==> src/rtl/mem_arb_pkg.sv <==
// Shared types and constants for the unified-memory arbiter.
package mem_arb_pkg;

  localparam int unsigned CNT_W = 3;

  typedef enum logic [1:0] {
    IDLE = 2'd0,
    ACC  = 2'd1,
    WAIT = 2'd2,
    RESP = 2'd3
  } arb_state_e;

  localparam logic OWN_CPU = 1'b0;
  localparam logic OWN_LDR = 1'b1;

endpackage

==> src/rtl/mem_arb_rr2.sv <==
// Two-way request arbiter: round-robin by default, fixed CPU priority when
// MEM_ARB_CPU_PRIO_EN is defined.
module mem_arb_rr2
  import mem_arb_pkg::*;
(
  input  logic [1:0] req_i,
  input  logic       last_i,
  output logic [1:0] gnt_o
);

`ifdef MEM_ARB_CPU_PRIO_EN
  logic unused_last;
  assign unused_last = last_i;

  always_comb begin
    gnt_o = 2'b00;
    if (req_i[OWN_CPU]) begin
      gnt_o[OWN_CPU] = 1'b1;
    end else if (req_i[OWN_LDR]) begin
      gnt_o[OWN_LDR] = 1'b1;
    end
  end
`else
  // On a tie the requester that did not win last time is served.
  always_comb begin
    gnt_o = 2'b00;
    if (&req_i) begin
      gnt_o[~last_i] = 1'b1;
    end else begin
      gnt_o = req_i;
    end
  end
`endif

endmodule

==> src/rtl/mem_arbiter.sv <==
// Serialises CPU and loader accesses onto one memory port with registered
// read data and a one-cycle ready pulse. Define MEM_ARB_CPU_PRIO_EN for fixed CPU priority.
module mem_arbiter
  import mem_arb_pkg::*;
#(
  parameter int unsigned AW      = 32,
  parameter int unsigned DW      = 32,
  parameter int unsigned MEM_LAT = 1
) (
  input  logic          clk,
  input  logic          clr_n,
  input  logic          cpu_req,
  input  logic          cpu_we,
  input  logic [AW-1:0] cpu_addr,
  input  logic [DW-1:0] cpu_wdata,
  output logic [DW-1:0] cpu_rdata,
  output logic          cpu_ready,
  output logic          cpu_stall,
  input  logic          ldr_req,
  input  logic          ldr_we,
  input  logic [AW-1:0] ldr_addr,
  input  logic [DW-1:0] ldr_wdata,
  output logic [DW-1:0] ldr_rdata,
  output logic          ldr_ready,
  output logic          mem_en,
  output logic          mem_we,
  output logic [AW-1:0] mem_addr,
  output logic [DW-1:0] mem_wdata,
  input  logic [DW-1:0] mem_rdata
);

  arb_state_e       state_q, state_d;
  logic             owner_q, owner_d;
  logic             we_q, we_d;
  logic             last_q, last_d;
  logic [AW-1:0]    addr_q, addr_d;
  logic [DW-1:0]    wdata_q, wdata_d;
  logic [DW-1:0]    cpu_rdata_q, cpu_rdata_d;
  logic [DW-1:0]    ldr_rdata_q, ldr_rdata_d;
  logic [CNT_W-1:0] cnt_q, cnt_d;
  logic             mem_en_q, mem_en_d;
  logic             mem_we_q, mem_we_d;
  logic             cpu_ready_q, cpu_ready_d;
  logic             ldr_ready_q, ldr_ready_d;
  logic [1:0]       gnt;
  logic             gnt_ldr;
  logic             sel_we;

  mem_arb_rr2 u_rr2 (
    .req_i  ({ldr_req, cpu_req}),
    .last_i (last_q),
    .gnt_o  (gnt)
  );

  assign gnt_ldr = gnt[OWN_LDR];
  assign sel_we  = gnt_ldr ? ldr_we : cpu_we;

  always_ff @(posedge clk or negedge clr_n) begin
    if (!clr_n) begin
      state_q <= IDLE;
    end else begin
      state_q <= state_d;
    end
  end

  always_comb begin
    state_d     = state_q;
    owner_d     = owner_q;
    we_d        = we_q;
    last_d      = last_q;
    addr_d      = addr_q;
    wdata_d     = wdata_q;
    cnt_d       = cnt_q;
    cpu_rdata_d = cpu_rdata_q;
    ldr_rdata_d = ldr_rdata_q;
    mem_en_d    = 1'b0;
    mem_we_d    = 1'b0;
    cpu_ready_d = 1'b0;
    ldr_ready_d = 1'b0;
    unique case (state_q)
      IDLE: begin
        if (|gnt) begin
          state_d  = ACC;
          owner_d  = gnt_ldr;
          last_d   = gnt_ldr;
          we_d     = sel_we;
          addr_d   = gnt_ldr ? ldr_addr : cpu_addr;
          wdata_d  = gnt_ldr ? ldr_wdata : cpu_wdata;
          mem_en_d = 1'b1;
          mem_we_d = sel_we;
        end
      end
      ACC: begin
        cnt_d   = CNT_W'(MEM_LAT);
        state_d = WAIT;
      end
      WAIT: begin
        // Final wait cycle: memory data is valid now, ready goes out next cycle.
        if (cnt_q <= CNT_W'(1)) begin
          state_d = RESP;
          if (owner_q == OWN_LDR) begin
            ldr_ready_d = 1'b1;
            if (!we_q) ldr_rdata_d = mem_rdata;
          end else begin
            cpu_ready_d = 1'b1;
            if (!we_q) cpu_rdata_d = mem_rdata;
          end
        end else begin
          cnt_d = cnt_q - CNT_W'(1);
        end
      end
      RESP: begin
        state_d = IDLE;
      end
      default: begin
        state_d = IDLE;
      end
    endcase
  end

  always_ff @(posedge clk or negedge clr_n) begin
    if (!clr_n) begin
      owner_q     <= OWN_CPU;
      we_q        <= 1'b0;
      last_q      <= OWN_LDR;
      addr_q      <= '0;
      wdata_q     <= '0;
      cnt_q       <= '0;
      cpu_rdata_q <= '0;
      ldr_rdata_q <= '0;
      mem_en_q    <= 1'b0;
      mem_we_q    <= 1'b0;
      cpu_ready_q <= 1'b0;
      ldr_ready_q <= 1'b0;
    end else begin
      owner_q     <= owner_d;
      we_q        <= we_d;
      last_q      <= last_d;
      addr_q      <= addr_d;
      wdata_q     <= wdata_d;
      cnt_q       <= cnt_d;
      cpu_rdata_q <= cpu_rdata_d;
      ldr_rdata_q <= ldr_rdata_d;
      mem_en_q    <= mem_en_d;
      mem_we_q    <= mem_we_d;
      cpu_ready_q <= cpu_ready_d;
      ldr_ready_q <= ldr_ready_d;
    end
  end

  assign mem_en    = mem_en_q;
  assign mem_we    = mem_we_q;
  assign mem_addr  = addr_q;
  assign mem_wdata = wdata_q;
  assign cpu_rdata = cpu_rdata_q;
  assign ldr_rdata = ldr_rdata_q;
  assign cpu_ready = cpu_ready_q;
  assign ldr_ready = ldr_ready_q;
  assign cpu_stall = cpu_req & ~cpu_ready_q;

endmodule

==> config.mk <==
export PLATFORM = asap7
export DESIGN_NAME = mem_arbiter
export DESIGN_NICKNAME = d
export VERILOG_FILES = /design/src/rtl/mem_arb_pkg.sv /design/src/rtl/mem_arb_rr2.sv /design/src/rtl/mem_arbiter.sv
export SDC_FILE = /design/constraint.sdc
export NUM_CORES = 1
export LEC_CHECK = 0
export BUFFER_PORTS_ARGS = -buffer_cell BUFx4_ASAP7_75t_R
export CAP_MARGIN = 20
export CORE_UTILIZATION = 56
export CORNER = TC
export CTS_BUF_LIST = BUFx4_ASAP7_75t_R BUFx8_ASAP7_75t_R
export CTS_CLUSTER_DIAMETER = 50
export DETAILED_ROUTE_END_ITERATION = 10
export GPL_TIMING_DRIVEN = 0
export PLACE_DENSITY = 0.95
export SYNTH_ARGS = -nofsm -noshare
export SYNTH_HDL_FRONTEND = slang
export SYNTH_SLANG_ARGS = --single-unit
==> constraint.sdc <==
# times in ps, capacitances in fF
create_clock -name clk -period 450 [get_ports clk]
set_input_delay 45 -clock clk [delete_from_list [all_inputs] [get_ports clk]]
set_output_delay 45 -clock clk [all_outputs]
set_load 0.5 [all_outputs]
==> results of run 1 <==
==> metal layers <==
| layer | track usage | vias up | wire length, um |
|---|---|---|---|
| M1 | - | 2988 | - |
| M7 | 0 | - | 0 |
| M2 | 0.259 | 4224 | 740 |
| M6 | 0 | 0 | 0 |
| M5 | 0.0534 | 0 | 158 |
| M3 | 0.256 | 840 | 1270 |
| M4 | 0.0954 | 161 | 483 |
==> cells by family (layout without fill, tap and decap cells) <==
logic type      after synthesis  in the layout  synth area share
compound gates              207            207             0.229
xor+xnor                      1              1           0.00159
buf+inv                     183            551             0.113
flops                       140            140             0.527
other cells                   1            140          0.000434
simple gates                143            143             0.129
==> cells in the mapped netlist (all sizes together) <==
cell,number,area [sq um]
AND3,2,0.175
XOR2,1,0.160
DFFASRHQN,140,53.1
TIEHI,1,0.0437
AOI211,2,0.350
OAI21,4,0.467
BUF,43,5.21
AND4,1,0.102
AO32,2,0.233
AO21,132,12.4
OA22,64,9.33
OA21,2,0.204
NAND2,3,0.262
INV,140,6.17
NOR2,64,5.60
OA211,1,0.117
OR2,1,0.0875
AND2,70,6.18
AND5,2,0.583
==> report_power, final <==
group,internal [W],switching (W),total [W]
Combinational,0.000643,0.000386,0.00103
Sequential,0.000615,0.0000936,0.000709
Clock,0.000148,0.000160,0.000308
==> final cells by class <==
type	count	area [sq um]	area share
flip-flops and latches	140	53.1	0.357
multi-input cells	351	36.2	0.244
plain buffers	43	5.21	0.0350
clock buffers	18	3.08	0.0207
tie cells	140	6.12	0.0412
clock inverters	14	1.98	0.0133
inverters	140	6.17	0.0415
well taps	98	2.86	0.0192
repair buffers	336	33.9	0.228
==> flip-flops by register name (all words and copies together), names as in the netlist <==
signal / count
ldr_rdata: 32
cpu_ready: 1
mem_wdata: 32
mem_en: 1
owner_q: 1
ldr_ready: 1
cnt_q: 3
we_q: 1
mem_we: 1
last_q: 1
state_q: 2
mem_addr: 32
cpu_rdata: 32
==> worst reg2reg max path: cells and delay by family, from the launching register on <==
| family | cells | stage delay (ps) |
|---|---|---|
| AOI/OAI and AO/OA | 1 | 29 |
| buffers and inverters | 2 | 56 |
| DFF | 1 | 83 |
| and+or+nand+nor | 2 | 77 |
==> metrics by stage <==
| step | worst slack, ps | util |
|---|---|---|
| 3_3_place_gp | 196 | 0.794 |
| 2_1_floorplan | 212 | - |
| 3_5_place_dp | 193 | 0.794 |
| 4_1_cts | 191 | 0.836 |
| 6_report | 186 | 0.842 |
| 5_1_grt | 182 | 0.842 |
==> worst paths after layout <==
path,cells past startpoint,endpoint,startpoint,slack [ps]
worst max-delay path,5,cpu_rdata[21],state_q[0],186
worst min register to register,1,last_q,last_q,68
max in group asynchronous,6,ldr_rdata[1],clr_n,309
min in group clk,3,cpu_rdata[27],mem_rdata[27],13
worst min-delay path,4,mem_wdata[29],clr_n,12
worst max register to register,5,cpu_rdata[21],state_q[0],186
==> results.py, run 1 <==
metrics = {
    "floorplanning": {
        "die_h_um": 15.4,
        "core-area_sq_um": 176,
        "die_width_um": 15.4,
        "start_util": 0.571,
        "die_area_sq_um": 237,
        "boundaryPins": 299,
        "rows": 49,
    },
    "place": {
        "place_hpwl_um": 1960,
        "placed_cells": 1210,
        "port_buffers": 298,
        "placed_cell_area_sq_um": 140,
        "place.gp.congestion": 0.603,
    },
    "yosys": {
        "ys_warn_count": 1,
        "syn_area_per_cell_sq_um": 0.149,
        "ys_ff_latch": 140,
        "synth-seq-area-share": 0.527,
        "yosysUniqueCellTypes": 26,
        "synth_area_sq_um": 101,
        "netlist_instances": 675,
    },
    "finish": {
        "final_nets": 1335,
        "finalNonFillerCells": 1280,
        "final_cell_mix": "299 x BUFx4, 140 x DFFASRHQNx1, 140 x TIEHIx1",
        "final_common_cell": "BUFx4",
        "stdcell_area_sq_um": 149,
        "synthToLayoutAreaGrowth_pct": 47.6,
        "fillCellCount": 712,
        "drive_above_1_share": 0.516,
        "antenna_cells": 0,
    },
    "global_route": {
        "grt_pass1_vias": 8002,
        "grt_usage": 0.134,
        "grt_first_pass_wirelength_um": 4090,
        "grt-ovfl-total": 0,
        "grt_max_degree": 141,
    },
    "clock_network": {
        "path_clk_slew_ps": 18,
        "cts.sink_count": 140,
        "ctsHtreeMaxLevel": 4,
        "cts_setup_buffers": 0,
        "cts_tree": "built",
        "clockBufferDepth": 2,
        "numCtsBuffers": 17,
        "postCtsHoldBufs": 32,
        "cts-root-buf": "BUFx4",
        "insertion_delay_ps": 78,
        "ctsResizeCount": 0,
    },
    "worst_setup_path": {
        "cp.arrival_ps": 323,
        "path_buf_inv": 2,
        "cp-end-kind": "flip-flop",
        "slowest_stage": "DFFASRHQNx1",
        "crit_fanout": 10,
        "worstPathRequired_ps": 509,
        "critPathTopFamily": "flip-flops",
        "max_stage_delay_ps": 83,
        "crit_type": "reg -> reg",
        "timing.critical_path.cells": "AND2x4, AND5x2, BUFx12f, BUFx3, AO21x2",
        "critPathLaunchType": "flip-flop",
    },
    "job": {
        "maxCapViolations": 0,
    },
    "timing": {
        "hold_violations": 0,
        "fin_worst_skew_ps": 4.68,
        "tightest_slew_ps": 141,
        "maxSlewHeadroom": 0.560,
        "rsz0062_at_grt": "false",
        "finalSetupViolCount": 0,
        "fin_setup_tns_ps": 0,
        "max_freq_mhz": 3790,
        "min_period_ps": 264,
        "hold_slack_ps": 12.0,
        "timing.final.crit_share": 0.587,
        "slew_viol_final": 0,
    },
    "detailed_routing": {
        "drt_iter0_markers": 216,
        "drt_first_pass_iters": 4,
        "wirelength_um": 2660,
        "drc": 0,
        "ant_nets": 0,
        "post_drt_wl_per_cell_um": 2.08,
        "via_count": 8213,
        "routed_via_density": 6.42,
    },
    "power": {
        "power.total_w": 0.00205,
        "ir_drop_v": 0.00443,
        "leakage_nw": 116,
        "power_density_nw_per_um2": 13800,
    },
    "min_path": {
        "hold_path.class": "in -> async",
    },
    "run_status": {
        "status": "completed",
    },
}
Power figures use the tool's default switching activity.
==> inputs of run 2 (changes only) <==
--- a/config.mk
+++ b/config.mk
@@ -7,13 +7,13 @@
 export LEC_CHECK = 0
 export BUFFER_PORTS_ARGS = -buffer_cell BUFx4_ASAP7_75t_R
 export CAP_MARGIN = 20
-export CORE_UTILIZATION = 56
+export CORE_UTILIZATION = 52
 export CORNER = TC
 export CTS_BUF_LIST = BUFx4_ASAP7_75t_R BUFx8_ASAP7_75t_R
 export CTS_CLUSTER_DIAMETER = 50
 export DETAILED_ROUTE_END_ITERATION = 10
 export GPL_TIMING_DRIVEN = 0
-export PLACE_DENSITY = 0.95
+export PLACE_DENSITY = 0.94
 export SYNTH_ARGS = -nofsm -noshare
 export SYNTH_HDL_FRONTEND = slang
 export SYNTH_SLANG_ARGS = --single-unit
==> constraint.sdc (replaced) <==
# times in ps, capacitances in fF
create_clock -name clk -period 270 [get_ports clk]
set_input_delay 27 -clock clk [delete_from_list [all_inputs] [get_ports clk]]
set_output_delay 27 -clock clk [all_outputs]
set_load 0.5 [all_outputs]
==> run 2 against run 1 <==
Net effect:
- the flow now finishes with violations (negative setup slack)
- global-route usage up 2.3 points
- sequential power grew 68%
- sequential share of layout area is 2.5 points lower
- combinational power up 91%
- non-clock buffer count rose by 165
- largest power group unchanged
==> results.py, run 2 (synthesis gave the netlist of run 1 again) <==
metrics = {
    "worst_setup_path": {
        "critPathLaunchType": "flip-flop",
        "cp-end-kind": "flip-flop",
        "crit_fanout": 10,
        "crit_type": "reg -> reg",
        "worstPathRequired_ps": 329,
        "cp.arrival_ps": 332,
    },
    "global_route": {
        "grt_max_degree": 57,
        "grt-ovfl-total": 0,
        "grt_pass1_vias": 9147,
        "grt_usage": 0.157,
        "grt_first_pass_wirelength_um": 4900,
    },
    "power": {
        "swShare": 0.319,
        "ir_drop_v": 0.00703,
        "power_density_nw_per_um2": 22800,
        "pwr-share-clk": 0.135,
        "leakage_nw": 127,
        "power.switching_w": 0.00117,
        "p_seq_frac": 0.326,
        "combPwrFrac": 0.539,
        "p_int_w": 0.00249,
    },
    "detailed_routing": {
        "drc": 0,
        "via_count": 9366,
        "post_drt_wl_per_cell_um": 2.24,
        "ant_nets": 0,
        "drt_first_pass_iters": 4,
        "routed_via_density": 6.46,
        "drt_iter0_markers": 228,
        "wirelength_um": 3250,
    },
    "clock_network": {
        "insertion_delay_ps": 78,
        "clockBufferDepth": 2,
        "cts.sink_count": 140,
        "path_clk_slew_ps": 18,
        "cts-root-buf": "BUFx4",
        "ctsHtreeMaxLevel": 4,
        "numCtsBuffers": 17,
        "cts_tree": "built",
    },
    "finish": {
        "stdcell_area_sq_um": 160,
        "fin_util": 0.837,
        "final_cell_mix": "300 x BUFx4, 216 x BUFx2, 140 x DFFASRHQNx1, 140 x TIEHIx1, 138 x INVx1",
        "fillCellCount": 648,
        "final-seq-area_sq_um": 53.1,
        "synthToLayoutAreaGrowth_pct": 58.9,
        "antenna_cells": 0,
        "final_common_cell": "BUFx4",
        "drive_above_1_share": 0.575,
        "final_nets": 1500,
        "multi_input_area_sq_um": 36.2,
    },
    "floorplanning": {
        "start_util": 0.527,
        "rows": 51,
        "core-area_sq_um": 191,
        "boundaryPins": 299,
        "die_width_um": 15.9,
        "die_area_sq_um": 253,
        "die_h_um": 15.9,
    },
    "timing": {
        "max_freq_mhz": 3660,
        "timing.final.crit_share": 1.01,
        "fin_ws_ps": -2.98,
        "finalSetupViolCount": 14,
        "maxSlewHeadroom": 0.426,
        "fin_worst_skew_ps": 4.61,
        "fin_setup_tns_ps": -16.7,
        "hold_violations": 0,
        "tightest_slew_ps": 184,
        "rsz0062_at_grt": "true",
        "slew_viol_final": 0,
        "min_period_ps": 273,
    },
    "run_status": {
        "violations": "negative setup slack",
        "status": "finished, violations left",
    },
    "place": {
        "placed_cell_area_sq_um": 141,
        "port_buffers": 298,
        "place.gp.congestion": 0.579,
        "place_hpwl_um": 1970,
    },
    "min_path": {
        "hold_path.class": "in -> reg",
    },
    "job": {
        "maxCapViolations": 0,
    },
}
-- run 2: cell type report --
type,instances,share of cell area
inverter,140,0.0386
tie,140,0.0383
timing repair buffer,501,0.288
buffer,43,0.0327
tap,102,0.0186
clock inverter,14,0.00738
clock buffer,18,0.0188
multi-input combinational,351,0.226
sequential,140,0.332
-- run 2: power by group through the flow --
| stage | combinational [W] | sequential [W] | clock (W) |
|---|---|---|---|
| 6_report | 0.00197 | 0.00119 | 0.000493 |
| 5_1_grt | 0.00204 | 0.00120 | 0.000514 |
| 4_1_cts | 0.00189 | 0.00118 | 0.000490 |
| 3_5_place_dp | 0.00170 | 0.00119 | 0 |
| 3_3_place_gp | 0.00167 | 0.00119 | 0 |
| 2_1_floorplan | 0.00102 | 0.00117 | 0 |
-- run 2: timing repair --
item	CTS	global route
endpoints found under the setup margin	0	51
hold buffers	194	3
setup buffers	0	4
gates resized for setup	0	2
endpoints found under the hold margin	168	3
-- run 2: per-stage QoR --
stage	power, W	hold slack (ps)	cells	worst slack [ps]
after global routing	0.00375	7.79	1449	-4.29
after global placement	0.00286	60.2	1214	17.7
final	0.00365	13.0	1449	-2.98
after CTS	0.00356	0.291	1442	4.07
after floorplan	0.00219	0.332	814	31.6
after detailed placement	0.00289	49.8	1216	15.9
-- run 2: routing by layer --
metal  up-vias  GRT usage  part of all wire  routed length [um]
M4         169     0.0776              0.18                 574
M2        4859      0.316              0.27                 891
M5           0     0.0496             0.049                 160
M6           0          0                 0                   0
M1        3318          -                 -                   -
M3        1020      0.327              0.50                1630
M7           -          0                 0                   0
-- run 2: worst paths after layout --
check / startpoint / to / slack [ps] / cells after the start
setup / recovery: last_q / mem_addr[23] / -3 / 6
hold / removal: mem_rdata[0] / ldr_rdata[0] / 13 / 4
setup reg to reg: last_q / mem_addr[23] / -3 / 6
hold reg to reg: owner_q / owner_q / 70 / 1
max in group asynchronous: clr_n / ldr_rdata[6] / 162 / 5
min in group asynchronous: clr_n / mem_addr[29] / 18 / 5
-- run 2: critical path, cell delays in order (launching register included) --
cell,delay [ps]
DFFASRHQNx1,76
OAI21x1,26
BUFx2,39
BUFx2,40
AND2x2,28
OA22x2,23
BUFx2,18
==> inputs of run 3 (changes only) <==
--- a/config.mk
+++ b/config.mk
@@ -13,7 +13,7 @@
 export CTS_CLUSTER_DIAMETER = 50
 export DETAILED_ROUTE_END_ITERATION = 10
 export GPL_TIMING_DRIVEN = 0
-export PLACE_DENSITY = 0.94
+export PLACE_DENSITY = 0.84
 export SYNTH_ARGS = -nofsm -noshare
 export SYNTH_HDL_FRONTEND = slang
 export SYNTH_SLANG_ARGS = --single-unit
==> run 3 against run 2 <==
Net effect:
- the flow now finishes without violations
- design area about the same
- final cell count unchanged
- maximum frequency increased by 2.0%
- sequential power about the same
- via count decreased by 6.2%
- sequential share of layout area about the same
- first-iteration DRC count decreased by 31%
- critical path type unchanged
- highest routed layer unchanged
==> results.py, run 3 (synthesis gave the netlist of run 1 again) <==
metrics = {
    "worst_setup_path": {
        "reg2reg_depth": 6,
        "timing.critical_path.cells": "OAI21x1, BUFx2, BUFx2, AND2x2, OA22x2, BUFx2",
        "critPathTopFamily": "buffers and inverters",
        "cpMostUsedCell": "BUFx2",
        "cp.arrival_ps": 327,
        "r2r_start": "last_q",
        "slowest_stage": "DFFASRHQNx1",
        "setup.worst_path.start": "last_q",
        "max_stage_delay_ps": 75,
        "crit_type": "reg -> reg",
        "crit_fanout": 10,
        "path_buf_inv": 3,
        "critPathLaunchType": "flip-flop",
        "reg2reg_to": "mem_addr[3]",
        "worstPathRequired_ps": 330,
        "r2r_slack_ps": 2,
        "cp-end-kind": "flip-flop",
    },
    "min_path": {
        "holdPathEnd": "ldr_rdata[2]",
        "whs_path_depth": 4,
        "min_from": "mem_rdata[2]",
        "hold_path.class": "in -> reg",
    },
    "finish": {
        "drive_above_1_share": 0.575,
        "antenna_cells": 0,
        "final_cell_mix": "300 x BUFx4, 217 x BUFx2, 140 x DFFASRHQNx1, 140 x TIEHIx1, 138 x INVx1",
        "final_nets": 1500,
        "final_common_cell": "BUFx4",
        "fillCellCount": 784,
        "finalNonFillerCells": 1449,
        "synthToLayoutAreaGrowth_pct": 59.0,
    },
    "place": {
        "placed_cells": 1216,
        "place.gp.congestion": 0.578,
        "place_hpwl_um": 1920,
        "port_buffers": 298,
        "dp_slack_ps": 13.3,
    },
    "power": {
        "swShare": 0.308,
        "combPwrFrac": 0.532,
        "p_int_w": 0.00248,
        "power_density_nw_per_um2": 22400,
        "pwr-share-clk": 0.139,
        "p_seq_frac": 0.329,
        "ir_drop_v": 0.00678,
        "power.total_w": 0.00359,
        "leakage_nw": 127,
        "power.switching_w": 0.00110,
    },
    "timing": {
        "maxSlewHeadroom": 0.431,
        "finalSetupViolCount": 0,
        "fin_setup_tns_ps": 0,
        "min_period_ps": 268,
        "tightest_slew_ps": 182,
        "fin_ws_ps": 2.45,
        "timing.final.crit_share": 0.991,
        "slew_viol_final": 0,
        "rsz0062_at_grt": "true",
        "hold_violations": 0,
        "max_freq_mhz": 3740,
        "fin_worst_skew_ps": 4.95,
    },
    "clock_network": {
        "cts-root-buf": "BUFx4",
        "clockBufferDepth": 2,
        "numCtsBuffers": 17,
        "cts.sink_count": 140,
        "cts_tree": "built",
        "ctsHtreeMaxLevel": 4,
        "path_clk_slew_ps": 18,
        "insertion_delay_ps": 79,
    },
    "floorplanning": {
        "rows": 51,
        "start_util": 0.527,
        "core-area_sq_um": 191,
        "die_area_sq_um": 253,
        "boundaryPins": 299,
        "die_h_um": 15.9,
        "die_width_um": 15.9,
    },
    "global_route": {
        "grt_usage": 0.137,
        "grt_max_degree": 57,
        "grt_pass1_vias": 8688,
        "grt-ovfl-total": 0,
        "grt_first_pass_wirelength_um": 4370,
    },
    "run_status": {
        "status": "completed",
    },
    "job": {
        "maxCapViolations": 0,
    },
    "detailed_routing": {
        "drc": 0,
        "drt_iter0_markers": 158,
        "post_drt_wl_per_cell_um": 1.95,
        "wirelength_um": 2820,
        "routed_via_density": 6.06,
        "ant_nets": 0,
        "drt_first_pass_iters": 4,
        "via_count": 8788,
    },
}
## run 3: cell types whose count changed in the layout (fill, tap and decap cells not counted), sizes merged
cell,delta
BUF,+1
INV,-1
## run 3: worst max-delay path by stage
stage	endpoint	slack [ps]	depth (start not counted)
2_1_floorplan	cpu_rdata[11]	32	5
3_3_place_gp	last_q	15	6
3_5_place_dp	last_q	13	6
6_report	mem_addr[3]	2	6
5_1_grt	mem_addr[3]	-4	6
4_1_cts	mem_addr[7]	4	6
## run 3: stage by stage
step | hold WS, ps | util | instance area, sq um
after floorplan | 0.332 | - | 107
after global placement | 60.2 | 0.734 | 140
after detailed placement | 48.6 | 0.738 | 141
after CTS | 10.3 | 0.836 | 160
after global routing | 7.74 | 0.838 | 160
final | 12.9 | 0.838 | 160
## run 3: power by group through the flow
stage | logic, W | registers, W | clock network (W)
floorplan | 0.00102 | 0.00117 | 0
global placement | 0.00167 | 0.00119 | 0
detailed placement | 0.00169 | 0.00119 | 0
CTS | 0.00187 | 0.00118 | 0.000501
global route | 0.00199 | 0.00119 | 0.000522
finish | 0.00191 | 0.00118 | 0.000500
## run 3: per-layer routing
| metal | share of wire | GRT usage | up-vias | wire [um] |
|---|---|---|---|---|
| M7 | 0 | 0 | - | 0 |
| M6 | 0 | 0 | 0 | 0 |
| M5 | 0.053 | 0.0433 | 0 | 149 |
| M4 | 0.16 | 0.0713 | 162 | 462 |
| M3 | 0.49 | 0.284 | 768 | 1390 |
| M2 | 0.29 | 0.278 | 4540 | 822 |
| M1 | - | - | 3318 | - |
## run 3: worst min-delay path, delay by kind of cell
family                 cells  cell delay [ps]
buffers and inverters      3               59
AO/OA/AOI/OAI              1               20
## run 3: what timing repair did
action                                  in CTS  in global routing
endpoints found under the setup margin       0                 45
gates resized for setup                      0                  1
hold endpoints to repair                   171                  0
setup buffers                                0                  4
hold buffers                               197                  0
## run 3: layout make-up
type                    count  area [sq um]  share of cell area
multi-input cells         351          36.2               0.226
repair buffers            501          46.0               0.287
inverters                 140          6.17              0.0385
tie cells                 140          6.12              0.0383
well taps                 102          2.97              0.0186
clock buffers              19          3.18              0.0199
clock inverters            13          1.14             0.00710
flip-flops and latches    140          53.1               0.332
plain buffers              43          5.22              0.0326
